$ cat config.mk
export PLATFORM = asap7
export DESIGN_NAME = top
export DESIGN_NICKNAME = d
export VERILOG_FILES = /design/src/rtl/top.sv
export SDC_FILE = /design/constraint.sdc
export NUM_CORES = 1
export LEC_CHECK = 0
export BUFFER_PORTS_ARGS = -buffer_cell BUFx2_ASAP7_75t_R
export CAP_MARGIN = 15
export CORE_UTILIZATION = 61
export CORNER = TC
export DETAILED_ROUTE_END_ITERATION = 12
export GPL_ROUTABILITY_DRIVEN = 0
export PLACE_DENSITY_LB_ADDON = 0.1
export SETUP_SLACK_MARGIN = 5.0
export SKIP_LAST_GASP = 1
export SLEW_MARGIN = 20
export SYNTH_ARGS = -nofsm -noshare
export SYNTH_HDL_FRONTEND = slang
export SYNTH_SLANG_ARGS = --single-unit
$ cat constraint.sdc
# times in ps, capacitances in fF
create_clock -name I_clk -period 510 [get_ports I_clk]
set_input_delay 25.5 -clock I_clk [delete_from_list [all_inputs] [get_ports I_clk]]
set_output_delay 25.5 -clock I_clk [all_outputs]
set_load 2 [all_outputs]
$ cat src/rtl/top.sv
// Ternary serial master: shifts a balanced-ternary frame counter plus a status trit out
// on O_mosi while sampling I_miso, then reports cmp(rx, tx) as the next frame's status.
module top #(
  parameter int CLK_DIV = 2,
  parameter int TRITS   = 3
) (
  input  logic       I_clk,
  input  logic       I_rst,
  output logic [1:0] O_mosi,
  input  logic [1:0] I_miso,
  output logic [1:0] O_sck
);

  localparam int PW = $clog2(2*CLK_DIV + 1);
  localparam int IW = $clog2(TRITS + 2);
  localparam int DW = 2*TRITS;
  localparam int SW = 2*(TRITS + 1);

  localparam logic [PW-1:0] IDLE_LAST  = PW'(2*CLK_DIV - 1);
  localparam logic [PW-1:0] HALF_LAST  = PW'(CLK_DIV - 1);
  localparam logic [IW-1:0] STATUS_IDX = IW'(TRITS);

  localparam logic [1:0] T_ZERO = 2'b00;
  localparam logic [1:0] T_POS  = 2'b01;
  localparam logic [1:0] T_NEG  = 2'b10;
  localparam logic [1:0] T_INV  = 2'b11;

  typedef enum logic [1:0] {S_IDLE, S_LAUNCH, S_SAMPLE, S_END} state_e;

  function automatic logic trit_valid(input logic [1:0] t);
    case (t)
      T_ZERO, T_POS, T_NEG: return 1'b1;
      default:              return 1'b0;
    endcase
  endfunction

  function automatic logic all_valid(input logic [DW-1:0] v);
    logic ok;
    ok = 1'b1;
    for (int i = 0; i < TRITS; i++) ok = ok & trit_valid(v[2*i +: 2]);
    return ok;
  endfunction

  // Order -1 < 0 < +1 mapped onto unsigned ranks 0 < 1 < 2.
  function automatic logic [1:0] trit_rank(input logic [1:0] t);
    case (t)
      T_NEG:   return 2'd0;
      T_ZERO:  return 2'd1;
      default: return 2'd2;
    endcase
  endfunction

  function automatic logic [1:0] tern_cmp(input logic [DW-1:0] a, input logic [DW-1:0] b);
    logic [1:0] res;
    logic       decided;
    res     = T_ZERO;
    decided = 1'b0;
    for (int i = TRITS - 1; i >= 0; i--) begin
      if (!decided && (a[2*i +: 2] != b[2*i +: 2])) begin
        decided = 1'b1;
        res     = (trit_rank(a[2*i +: 2]) > trit_rank(b[2*i +: 2])) ? T_POS : T_NEG;
      end
    end
    return res;
  endfunction

  // +1 rolls over to -1 with a carry, so the all-(+1) word wraps to all-(-1).
  function automatic logic [DW-1:0] tern_inc(input logic [DW-1:0] v);
    logic [DW-1:0] r;
    logic          carry;
    r     = v;
    carry = 1'b1;
    for (int i = 0; i < TRITS; i++) begin
      if (carry) begin
        case (v[2*i +: 2])
          T_NEG:   begin r[2*i +: 2] = T_ZERO; carry = 1'b0; end
          T_ZERO:  begin r[2*i +: 2] = T_POS;  carry = 1'b0; end
          default: begin r[2*i +: 2] = T_NEG;  carry = 1'b1; end
        endcase
      end
    end
    return r;
  endfunction

  state_e          state_q, state_d;
  logic [PW-1:0]   phase_q, phase_d;
  logic [IW-1:0]   idx_q, idx_d;
  logic [SW-1:0]   shift_q, shift_d;
  logic [DW-1:0]   rx_q, rx_d;
  logic [DW-1:0]   count_q, count_d;
  logic [1:0]      status_q, status_d;
  logic [1:0]      mosi_q, mosi_d;
  logic [1:0]      sck_q, sck_d;
  logic            phase_done;

  // NOTE: sequential state uses non-blocking assignments so every flop samples pre-edge values.
  always_ff @(posedge I_clk) begin
    if (I_rst) begin
      state_q  <= S_IDLE;
      phase_q  <= '0;
      idx_q    <= '0;
      shift_q  <= '0;
      rx_q     <= '0;
      count_q  <= '0;
      status_q <= T_INV;
      mosi_q   <= T_ZERO;
      sck_q    <= T_ZERO;
    end else begin
      state_q  <= state_d;
      phase_q  <= phase_d;
      idx_q    <= idx_d;
      shift_q  <= shift_d;
      rx_q     <= rx_d;
      count_q  <= count_d;
      status_q <= status_d;
      mosi_q   <= mosi_d;
      sck_q    <= sck_d;
    end
  end

  // NOTE: every always_comb output gets a default first so no path leaves it unassigned (no latch).
  always_comb begin
    state_d    = state_q;
    phase_done = 1'b0;
    case (state_q)
      S_IDLE: begin
        phase_done = (phase_q == IDLE_LAST);
        if (phase_done) state_d = S_LAUNCH;
      end
      S_LAUNCH: begin
        phase_done = (phase_q == HALF_LAST);
        if (phase_done) state_d = S_SAMPLE;
      end
      S_SAMPLE: begin
        phase_done = (phase_q == HALF_LAST);
        if (phase_done) state_d = (idx_q == STATUS_IDX) ? S_END : S_LAUNCH;
      end
      default: begin
        phase_done = 1'b1;
        state_d    = S_IDLE;
      end
    endcase
  end

  // Outputs are registered from the next state so they line up with the state they describe.
  always_comb begin
    phase_d  = (state_d != state_q) ? '0 : phase_q + PW'(1);
    idx_d    = idx_q;
    shift_d  = shift_q;
    rx_d     = rx_q;
    count_d  = count_q;
    status_d = status_q;
    case (state_q)
      S_IDLE: begin
        if (phase_done) begin
          shift_d = {count_q, status_q};
          idx_d   = '0;
        end
      end
      S_SAMPLE: begin
        if (phase_done) begin
          if (idx_q < STATUS_IDX) rx_d = {rx_q[DW-3:0], I_miso};
          shift_d = {shift_q[SW-3:0], T_ZERO};
          idx_d   = idx_q + IW'(1);
        end
      end
      S_END: begin
        status_d = all_valid(rx_q) ? tern_cmp(rx_q, count_q) : T_INV;
        count_d  = tern_inc(count_q);
      end
      default: ;
    endcase

    sck_d  = T_ZERO;
    mosi_d = T_ZERO;
    case (state_d)
      S_LAUNCH: begin sck_d = T_POS; mosi_d = shift_d[SW-1 -: 2]; end
      S_SAMPLE: begin sck_d = T_NEG; mosi_d = shift_d[SW-1 -: 2]; end
      default: ;
    endcase
  end

  assign O_mosi = mosi_q;
  assign O_sck  = sck_q;

endmodule

== Word level (Yosys, flattened, before mapping) ==
Cells that the tools add are included.

* Flip-flop bits (word level): 34
* Latch bits: 0
* Bits in writable memories: 0
* Bits in read-only memories: 0
* Output and inout port bits: 4
* Memories kept: 0

* Add/subtract/negate cells: 2
* $mul: 0
* Div/mod/pow operators: 0
* Magnitude comparators: 4
* Equal/unequal tests: 23
* Shift operators: 0
* Mux-type cells: 53
* Bitwise logic cells: 3
* Reductions and logical operators: 25

{| class="wikitable"
|+ Operators by type and width
! cell !! count
|-
| 2-bit two-way mux || 23
|-
| 2-bit one-hot mux with 2 select lines || 7
|-
| 2-bit equality test, second input constant || 9
|-
| 8-bit two-way mux || 2
|-
| 8-bit one-hot mux with 2 select lines || 1
|-
| 1-bit two-way mux || 15
|-
| 2-bit zero test || 7
|-
| 2-bit OR reduction || 6
|-
| 2-bit by 1-bit equality test with 1-bit output, second input constant || 5
|-
| 3-bit OR reduction || 3
|-
| 2-bit != test || 4
|-
| 3-bit by 1-bit adder with 3-bit output, second input constant || 2
|-
| 3-bit by 2-bit equality test with 1-bit output, second input constant || 2
|-
| 2-bit greater-than comparator || 3
|-
| 3-bit two-way mux || 2
|-
| 2-bit one-hot mux with 3 select lines || 1
|-
| 3-bit one-hot mux with 2 select lines || 1
|-
| 3-bit AND reduction || 2
|-
| 2-bit != test, second input constant || 2
|-
| 2-bit AND reduction || 2
|-
| 3-bit by 1-bit equality test with 1-bit output, second input constant || 1
|-
| 3-bit by 2-bit < comparator with 1-bit output, second input constant || 1
|-
| 1-bit AND || 2
|-
| 1-bit logical AND || 2
|-
| 4 further kinds || 5
|}

== Logic depth before layout (Yosys ltp) ==
Gate-level depths: netlist (run 1).

* Depth in word-level cells: 15
* Depth in mapped cells: 7

== Least setup slack after synthesis (run 1) ==
No wires, ideal clock.

* Kind: register to register
* Start: reg phase_q[2]
* End: reg rx_q[0]
* Setup time: 20.1 ps
* Data arrival time: 241.3 ps
* Data required time: 489.9 ps
* Path slack: 248.6 ps
* Cell stages (with the launch flop): 7
* Cells stage by stage: DFFHQNx1 > INVx2 > OR5x1 > BUFx6f > OR3x2 > NAND2x1 > OA211x2

* Word-level cells in the longest chain between the ends: 3
* Elaborated cells between the ends (all ways): 4

{| class="wikitable"
|+ RTL lines
! element !! line !! text
|-
| from (decl) || 86 || <nowiki>logic [PW-1:0] phase_q, phase_d;</nowiki>
|-
| from (signal assigned) || 110 || <nowiki>phase_q <= phase_d;</nowiki>
|-
| 3-bit by 2-bit equality test with 1-bit output / 3-bit by 1-bit equality test with 1-bit output (equally long branches) || 127, 131, 135 ||
|-
| 1-bit one-hot mux with 2 select lines * || 125 || <nowiki>case (state_q)</nowiki>
|-
| 3-bit AND reduction (no source line) * || -- ||
|-
| to (signal assigned) || 113 || <nowiki>rx_q <= rx_d;</nowiki>
|-
| to (decl) || 89 || <nowiki>logic [DW-1:0] rx_q, rx_d;</nowiki>
|}

Mark *: on every way between the ends. The rest lies on a longest branch, timed or not.
A chain may end at the register's enable or synchronous reset.

== Worst setup path after layout (run 1) ==
* Start: reg state_q[1]
* End: reg shift_q[2]

* Word-level cells in the longest chain between the ends: 5
* Elaborated cells between the ends (all ways): 10

{| class="wikitable"
|+ RTL lines
! element !! line !! text
|-
| from (decl) || 85 || <nowiki>state_e state_q, state_d;</nowiki>
|-
| from (signal assigned) || 109 || <nowiki>state_q <= state_d;</nowiki>
|-
| 2-bit equality test / 2-bit by 1-bit equality test with 1-bit output (equally long branches) || 125, 153 ||
|-
| 2-bit OR reduction (no source line) || -- ||
|-
| 1-bit one-hot mux with 2 select lines || 125 ||
|-
| 2-bit != test (no source line) || -- ||
|-
| 3-bit AND reduction (no source line) || -- ||
|-
| to (signal assigned) || 112 || <nowiki>shift_q <= shift_d;</nowiki>
|-
| to (decl) || 88 || <nowiki>logic [SW-1:0] shift_q, shift_d;</nowiki>
|}

Parallel ways exist; a longest one is shown, timed or not.

==> results.toml, run 1 <==
[run_status]
outcome = "finished, final reports clean"

[clocking]
cts.clk_slew.worst_paths_ps = 30
cts.sinks = 34
cts-root-buf = "BUFx2"
cts_buffers = 5
ctsLongestPathBuffers = 2
postCtsSetupBuffers = 0
h-tree-depth = 2
clock_latency_ps = 51
cts_tree = "done"

[placed_design]
pre_cts_ws_ps = 191
hpwl_um = 296
placed_area_um2 = 26.4
numPortBuffers = 7

[sta]
rsz0062_at_grt = "false"
drv_slew = 0
max_freq_ghz = 3.07
finalSetupViolations = 0
tns_ps = 0
worst_pin_slew_ps = 146
layout_setup_ws_ps = 184
finalWorstPathRequiredPeriod_ps = 326
fin_crit_sh = 0.639
finClkSkew_ps = 4.68
whs_ps = 10.3
hold_violations = 0
max_slew_margin = 0.542

[detailed_routing]
m2_length_um = 162
vias = 1703
wl_m3_um = 192
viasPerCell = 6.89
drc = 0
finalWirelength_um = 395
drt_first_pass_iters = 2
ant_nets = 0
wl_m4_um = 33
drtIter0Drc = 43
wl_per_cell_um = 1.60

[critical_path]
worstReg2RegEnd = "shift_q[2]"
worst-setup-path-type = "register to register"
slowest_delay_ps = 116
crit_family = "simple AND/OR/NAND/NOR gates"
r2r-start = "state_q[1]"
crit_fanout = 16
required_ps = 557
crit_buf_inv = 1
r2r_cells = 5
crit_chain = "INVx5, OR5x1, AND2x4, AO21x1, OA211x2"
endpoint_kind = "register"
crit_arrival_ps = 373
reg2reg_slack_ps = 184
cpMaxStageDelayCell = "DFFHQNx1"
crit_path_start_kind = "register"

[power_and_ir_drop]
power.leakage_uw = 0.0268
cellPowerDensity_mw_per_mm2 = 5190
ir_drop_v = 0.00188

[synth]
yosysSeqAreaShare = 0.387
synth_top_area_frac = 0.387
synth_cells = 196
syn-cell-area_um2 = 25.6
yosys.area.top_type = "DFFHQNx1"
ys.warnings.count = 1
syn_nets = 200
synth.avg_cell_area_um2 = 0.131
synth_cell_types = 31
ys_ff_latch = 34
synth_area_leaders = "DFFHQNx1 (39%), OA211x2 (8.7%), NAND2x1 (6.2%)"

[layout]
antenna_cells = 0
layout-drive-gt1-share = 0.373
fin_nets = 204
postLayoutCellArea_um2 = 27.3
area_delta_synth_final_pct = 6.49
post-route-util = 0.683

[floorplan]
die_w_um = 8.48
num_rows = 23
die_area_um2 = 71.9
core_area_um2 = 39.9
pin_count = 8
die_y_um = 8.48
start_util = 0.642

[hold_path]
hold_end = "count_q[1]"
hold_class = "input pin to register"
hold_start = "I_rst"
hold_depth = 2

[global_route]
grt_max_degree = 22
grt_pass1_wl_um = 660
grt_pass1_vias = 1532
grt_use_total = 0.0747
gr-total-overflow = 0

[job]
drv_cap = 0
cell families after synthesis:
logic type | share of synthesized area
simple gates | 0.241
compound gates | 0.249
buf+inv | 0.0854
flops | 0.387
xor+xnor | 0.0376
repair_timing:
action                                 in CTS  in global routing
hold buffers                                0                  2
resized for setup                           0                  0
endpoints found under the hold margin       0                  2
where the power goes:
part	leakage (uW)	internal, uW	total [uW]	switching (uW)
combinational	0.0185	5.04	10.6	5.52
clock	0.000853	23.6	48.2	24.7
sequential	0.00746	80.6	82.7	2.14
worst max-delay path by stage:
stage	startpoint	cells after the start	to	slack, ps
final	state_q[1]	5	shift_q[2]	184
after floorplan	phase_q[2]	6	rx_q[0]	249
after global placement	state_q[1]	4	rx_q[0]	196
after global routing	state_q[1]	5	shift_q[2]	176
after CTS	state_q[1]	5	shift_q[2]	187
after detailed placement	state_q[0]	5	rx_q[0]	191
synthesized netlist by cell type:
cell type,n
INVx1,20
OR3x2,1
AND3x1,6
AND5x1,1
AND4x1,3
NOR3x1,3
XNOR2x2,4
DFFHQNx1,34
AO21x1,12
OA211x2,19
INVx5,1
OA22x2,4
AND2x2,8
INVx2,2
AND2x4,1
OR4x1,2
OAI21x1,2
OR5x1,4
OA33x2,1
OR3x1,4
AO32x1,1
NAND2x2,1
BUFx6f,3
NAND2x1,18
XOR2x2,2
AOI21x1,2
BUFx2,9
OA222x2,1
OA21x2,13
OAI22x1,2
NOR2x1,12
stage by stage:
step / std cells / power [uW]
5_1_grt: 247 / 146
3_3_place_gp: 237 / 96.2
6_report: 247 / 142
4_1_cts: 245 / 142
2_1_floorplan: 196 / 95.5
3_5_place_dp: 237 / 96.4
state kept, by name, summed over array words and instances, names as in the netlist:
name,count
shift_q,8
count_q,6
rx_q,6
idx_q,3
phase_q,3
O_mosi,2
O_sck,2
state_q,2
status_q,2
placed cells by master, fill, tap and decap left out, types with 2 or more instances in the layout:
| cell | instances |
|---|---|
| OA22x2 | 4 |
| INVx2 | 2 |
| DFFHQNx1 | 34 |
| OR5x1 | 4 |
| NOR2x1 | 12 |
| AO21x1 | 12 |
| OA211x2 | 19 |
| OR3x1 | 4 |
| XNOR2x2 | 4 |
| AND3x1 | 6 |
| OA21x2 | 13 |
| AND4x1 | 3 |
| INVx1 | 20 |
| BUFx2 | 15 |
| OAI21x1 | 2 |
| AND2x2 | 8 |
| OR4x1 | 2 |
| XOR2x2 | 2 |
| OAI22x1 | 2 |
| AOI21x1 | 2 |
| NOR3x1 | 3 |
| NAND2x1 | 18 |
layout make-up:
type                    instances  area, um^2
well taps                      46        1.34
flip-flops and latches         34        9.91
inverters                      23        1.09
clock buffers                   8       0.758
multi-input cells             127        13.5
repair buffers                  9       0.656
fillers                       205        12.6
routing by layer:
layer	up-vias	global-route usage	part of all wire
M1	689	-	-
M2	921	0.176	0.41
M5	0	0.0231	0.018
M6	0	0	0
M4	9	0.0286	0.084
M7	-	0	0
M3	84	0.139	0.49
No activity file was read; power rests on OpenSTA's default activity.
==> inputs of run 2 (changes only) <==
CORE_UTILIZATION = 55   (was 61)
clock period = 290 ps   (was 510 ps; I/O delays follow)
==> run 2 against run 1 <==
Fmax rose by 16%. Clock power rose by 100%. Total power rose by 85%. Count of clock-buffer cells in the layout fell by 1. Critical path depth did not move. Die area rose by 8.3%. Global-route usage fell by 0.32 points. Cell count rose by 3.2%. Largest cell class unchanged. Setup slack got worse by 170 ps.
==> results.toml, run 2 (synthesis results as in run 1) <==
[critical_path]
worst-setup-path-type = "register to register"
required_ps = 342
crit_path_start_kind = "register"
crit_arrival_ps = 331
endpoint_kind = "register"
worstReg2RegEnd = "shift_q[2]"
r2r_cells = 5
r2r-start = "phase_q[2]"
reg2reg_slack_ps = 10
crit_fanout = 8

[power_and_ir_drop]
switching_share = 0.240
ir_drop_v = 0.00189
p_clk_frac = 0.370
power.leakage_uw = 0.0281
seqPwrFrac = 0.553
intPower_uw = 199
power_switching_uw = 62.6
combPwrFrac = 0.077
cellPowerDensity_mw_per_mm2 = 9360

[run_status]
outcome = "finished, final reports clean"

[hold_path]
hold_start = "I_miso[0]"
hold_depth = 3
hold_end = "rx_q[0]"
hold_class = "input pin to register"

[floorplan]
die_y_um = 8.82
die_w_um = 8.82
core_area_um2 = 43.7
pin_count = 8
die_area_um2 = 77.8
num_rows = 24
start_util = 0.585

[detailed_routing]
finalWirelength_um = 418
wl_per_cell_um = 1.64
viasPerCell = 7.00
ant_nets = 0
drtIter0Drc = 54
vias = 1784
drt_first_pass_iters = 3
drc = 0

[global_route]
grt_max_degree = 22
m3_usage = 0.138
gr-total-overflow = 0
globalRoutem2Util = 0.163
grt_pass1_wl_um = 701
grt_busiest_layer = "M2"
grt.m4_usage = 0.0250
grt_pass1_vias = 1576
grt_use_total = 0.0715

[sta]
finalSetupViolations = 0
fin_crit_sh = 0.964
hold_violations = 0
max_slew_margin = 0.603
finalWorstPathRequiredPeriod_ps = 280
rsz0062_at_grt = "false"
drv_slew = 0
finClkSkew_ps = 4.62
max_freq_ghz = 3.58
worst_pin_slew_ps = 127
tns_ps = 0

[clocking]
cts.clk_slew.worst_paths_ps = 34
cts_buffers = 5
clock_latency_ps = 53
ctsLongestPathBuffers = 2
cts_tree = "done"
postCtsSetupBuffers = 0
cts.sinks = 34
h-tree-depth = 2
ctsResizeCount = 0
cts-root-buf = "BUFx2"
ctsHoldBuffers = 3

[placed_design]
hpwl_um = 303
place_inst = 244
numPortBuffers = 7

[layout]
largest_register_ffs = 8
top_regs = "shift_q x8, count_q x6, rx_q x6"
layout_commonest_cell = "DFFHQNx1"
area_delta_synth_final_pct = 9.06
antenna_cells = 0
layout-drive-gt1-share = 0.391
fin_cells = 255
regMostFlops = "shift_q"
mostFrequentLayoutCells = "DFFHQNx1 (34), INVx1 (20), OA211x2 (19)"
fillers = 242
fin_nets = 210

[job]
drv_cap = 0
-- run 2: cell types whose count changed in the layout (fill, tap and decap cells not counted) --
cell    delta
BUFx10     +1
BUFx3      +5
BUFx4f     -1
INVx3      +1
-- run 2: worst max-delay path: stages, from the launching register on --
cell	delay, ps
DFFHQNx1	77
INVx2	24
OR5x1	81
AND2x4	38
AO21x1	22
OA211x2	34
-- run 2: final cells by class --
class                           instances  area [um^2]  share of cell area
Clock inverter                          1       0.0729             0.00261
Timing Repair Buffer                   15         1.17              0.0418
Inverter                               23         1.09              0.0392
Multi-Input combinational cell        127         13.5               0.484
Tap cell                               48         1.40              0.0501
Sequential cell                        34         9.91               0.355
Clock buffer                            7        0.773              0.0277
-- run 2: routing by layer --
layer,wire length (um),share of wire
M6,0,0
M3,211,0.50
M7,0,0
M2,168,0.40
M4,30,0.072
M5,7,0.017
-- run 2: worst max path at each step --
stage                     startpoint          to  slack [ps]
after floorplan           phase_q[2]     rx_q[0]          29
after global placement    phase_q[2]  shift_q[2]          26
after detailed placement  phase_q[2]  shift_q[2]          20
after CTS                 phase_q[2]  shift_q[2]          16
after global routing      phase_q[2]  shift_q[2]           8
final                     phase_q[2]  shift_q[2]          10
-- run 2: power groups by stage --
stage | sequential [uW] | combinational (uW) | clock (uW)
after floorplan | 150 | 17.5 | 0
after global placement | 151 | 19.0 | 0
after detailed placement | 151 | 19.2 | 0
after CTS | 144 | 20.0 | 97.6
after global routing | 145 | 20.9 | 102
final | 145 | 20.1 | 96.6
-- run 2: through the flow --
stage / power, uW / util / hold WS, ps / area [um^2] / worst slack (ps)
2_1_floorplan: 168 / - / 30.1 / 25.6 / 28.6
3_3_place_gp: 170 / 0.614 / 50.2 / 26.9 / 25.8
3_5_place_dp: 170 / 0.614 / 50.4 / 26.9 / 20.1
4_1_cts: 262 / 0.638 / 5.50 / 27.9 / 16.0
5_1_grt: 267 / 0.638 / 2.80 / 27.9 / 8.48
6_report: 261 / 0.638 / 5.86 / 27.9 / 10.3
==> inputs of run 3 (changes only) <==
CORE_UTILIZATION = 61   (was 55)
clock period = 289 ps   (was 290 ps; I/O delays follow)
==> run 3 against run 2 <==
Final area down 0.37%. Sequential power is essentially flat. Global-route usage rose by 0.43 points. Clock skew fell by 0.17 ps. Critical path depth unchanged. Core utilization rose by 5.9 points. Sequential cell count unchanged. Setup slack got worse by 0.61 ps. Highest routed layer unchanged. Worst hold slack better by 1.5 ps. Via count is 2.7% lower.
==> results.toml, run 3 (synthesis results as in run 1) <==
[run_status]
outcome = "finished, final reports clean"

[layout]
postLayoutCellArea_um2 = 27.8
top_regs = "shift_q x8, count_q x6, rx_q x6"
regMostFlops = "shift_q"
layout_commonest_cell = "DFFHQNx1"
layout-drive-gt1-share = 0.394
area_delta_synth_final_pct = 8.66
post-route-util = 0.697
antenna_cells = 0
fin_nets = 211
largest_register_ffs = 8
mostFrequentLayoutCells = "DFFHQNx1 (34), INVx1 (20), OA211x2 (19)"

[critical_path]
crit_buf_inv = 1
r2r-start = "phase_q[2]"
endpoint_kind = "register"
crit_arrival_ps = 328
crit_family = "simple AND/OR/NAND/NOR gates"
r2r_cells = 5
crit_path_start_kind = "register"
crit_start = "phase_q[2]"
crit_fanout = 8
required_ps = 338
worstReg2RegEnd = "shift_q[2]"
slowest_delay_ps = 81
worst-setup-path-type = "register to register"
crit_chain = "INVx2, OR5x1, AND2x4, AO21x1, OA211x2"
reg2reg_slack_ps = 10
critPathCapture = "shift_q[2]"
cp.depth = 5
cpMaxStageDelayCell = "OR5x1"

[clocking]
cts.sinks = 34
ctsResizeCount = 0
cts_buffers = 5
h-tree-depth = 2
clock_latency_ps = 52
cts.clk_slew.worst_paths_ps = 32
cts-root-buf = "BUFx2"
ctsHoldBuffers = 3
cts_tree = "done"
ctsLongestPathBuffers = 2
postCtsSetupBuffers = 0

[power_and_ir_drop]
switching_share = 0.241
seqPwrFrac = 0.586
p_clk_frac = 0.332
cellPowerDensity_mw_per_mm2 = 8900
power.leakage_uw = 0.0280
power_switching_uw = 59.6
ir_drop_v = 0.00290
combPwrFrac = 0.082
intPower_uw = 188

[floorplan]
num_rows = 23
core_area_um2 = 39.9
pin_count = 8
die_w_um = 8.48
start_util = 0.642
die_area_um2 = 71.9
die_y_um = 8.48

[detailed_routing]
drc = 0
finalWirelength_um = 413
wl_m4_um = 32
vias = 1736
wl_per_cell_um = 1.63
viasPerCell = 6.83
drt_first_pass_iters = 4
drtIter0Drc = 17
wl_m3_um = 206
ant_nets = 0
m2_length_um = 166

[sta]
fin_crit_sh = 0.966
whs_ps = 7.34
rsz0062_at_grt = "false"
max_freq_ghz = 3.58
hold_violations = 0
drv_slew = 0
finalWorstPathRequiredPeriod_ps = 279
finClkSkew_ps = 4.45
max_slew_margin = 0.602
tns_ps = 0
worst_pin_slew_ps = 127
finalSetupViolations = 0

[placed_design]
placed_area_um2 = 26.9
hpwl_um = 298
numPortBuffers = 7

[global_route]
grt_pass1_wl_um = 670
grt_max_degree = 22
grt_use_total = 0.0758
gr-total-overflow = 0
grt_pass1_vias = 1590

[hold_path]
hold_class = "input pin to register"

[job]
drv_cap = 0
[run 3: worst min path at each step]
stage | from | endpoint | slack [ps] | depth (start not counted)
after floorplan | I_rst | idx_q[2] | 30 | 2
after global routing | I_miso[1] | rx_q[1] | 4 | 3
after detailed placement | I_miso[1] | rx_q[1] | 51 | 2
after global placement | I_miso[1] | rx_q[1] | 50 | 2
final | I_miso[1] | rx_q[1] | 7 | 3
after CTS | I_miso[1] | rx_q[1] | 6 | 3
[run 3: power by group through the flow]
| stage | Clock [uW] | Sequential (uW) | Combinational, uW |
|---|---|---|---|
| 3_5_place_dp | 0 | 151 | 19.5 |
| 6_report | 82.2 | 145 | 20.3 |
| 4_1_cts | 83.3 | 145 | 20.2 |
| 5_1_grt | 87.0 | 145 | 21.1 |
| 2_1_floorplan | 0 | 151 | 17.5 |
| 3_3_place_gp | 0 | 151 | 19.1 |
[run 3: tightest hold or removal path: stages]
cell and delay (ps):
BUFx2 15, BUFx2 17, OA211x2 30
[run 3: area by class of cell]
| class | count | area [um^2] |
|---|---|---|
| clock buffers | 8 | 0.714 |
| fillers | 216 | 12.1 |
| inverters | 23 | 1.09 |
| multi-input cells | 127 | 13.5 |
| flip-flops and latches | 34 | 9.91 |
| well taps | 46 | 1.34 |
| repair buffers | 16 | 1.25 |
[run 3: metrics by stage]
stage          instances  setup WS [ps]  power, uW
6_report             254           9.73        248
5_1_grt              254           6.03        253
4_1_cts              254           12.8        249
3_5_place_dp         243           18.2        171
3_3_place_gp         243           24.9        170
2_1_floorplan        196           27.6        168
[run 3: per-layer routing]
metal / vias to the layer above / global-route usage / share of wire
M1: 703 / - / -
M4: 11 / 0.0298 / 0.077
M6: 0 / 0 / 0
M3: 89 / 0.152 / 0.50
M5: 0 / 0.0219 / 0.019
M2: 933 / 0.165 / 0.40
M7: - / 0 / 0
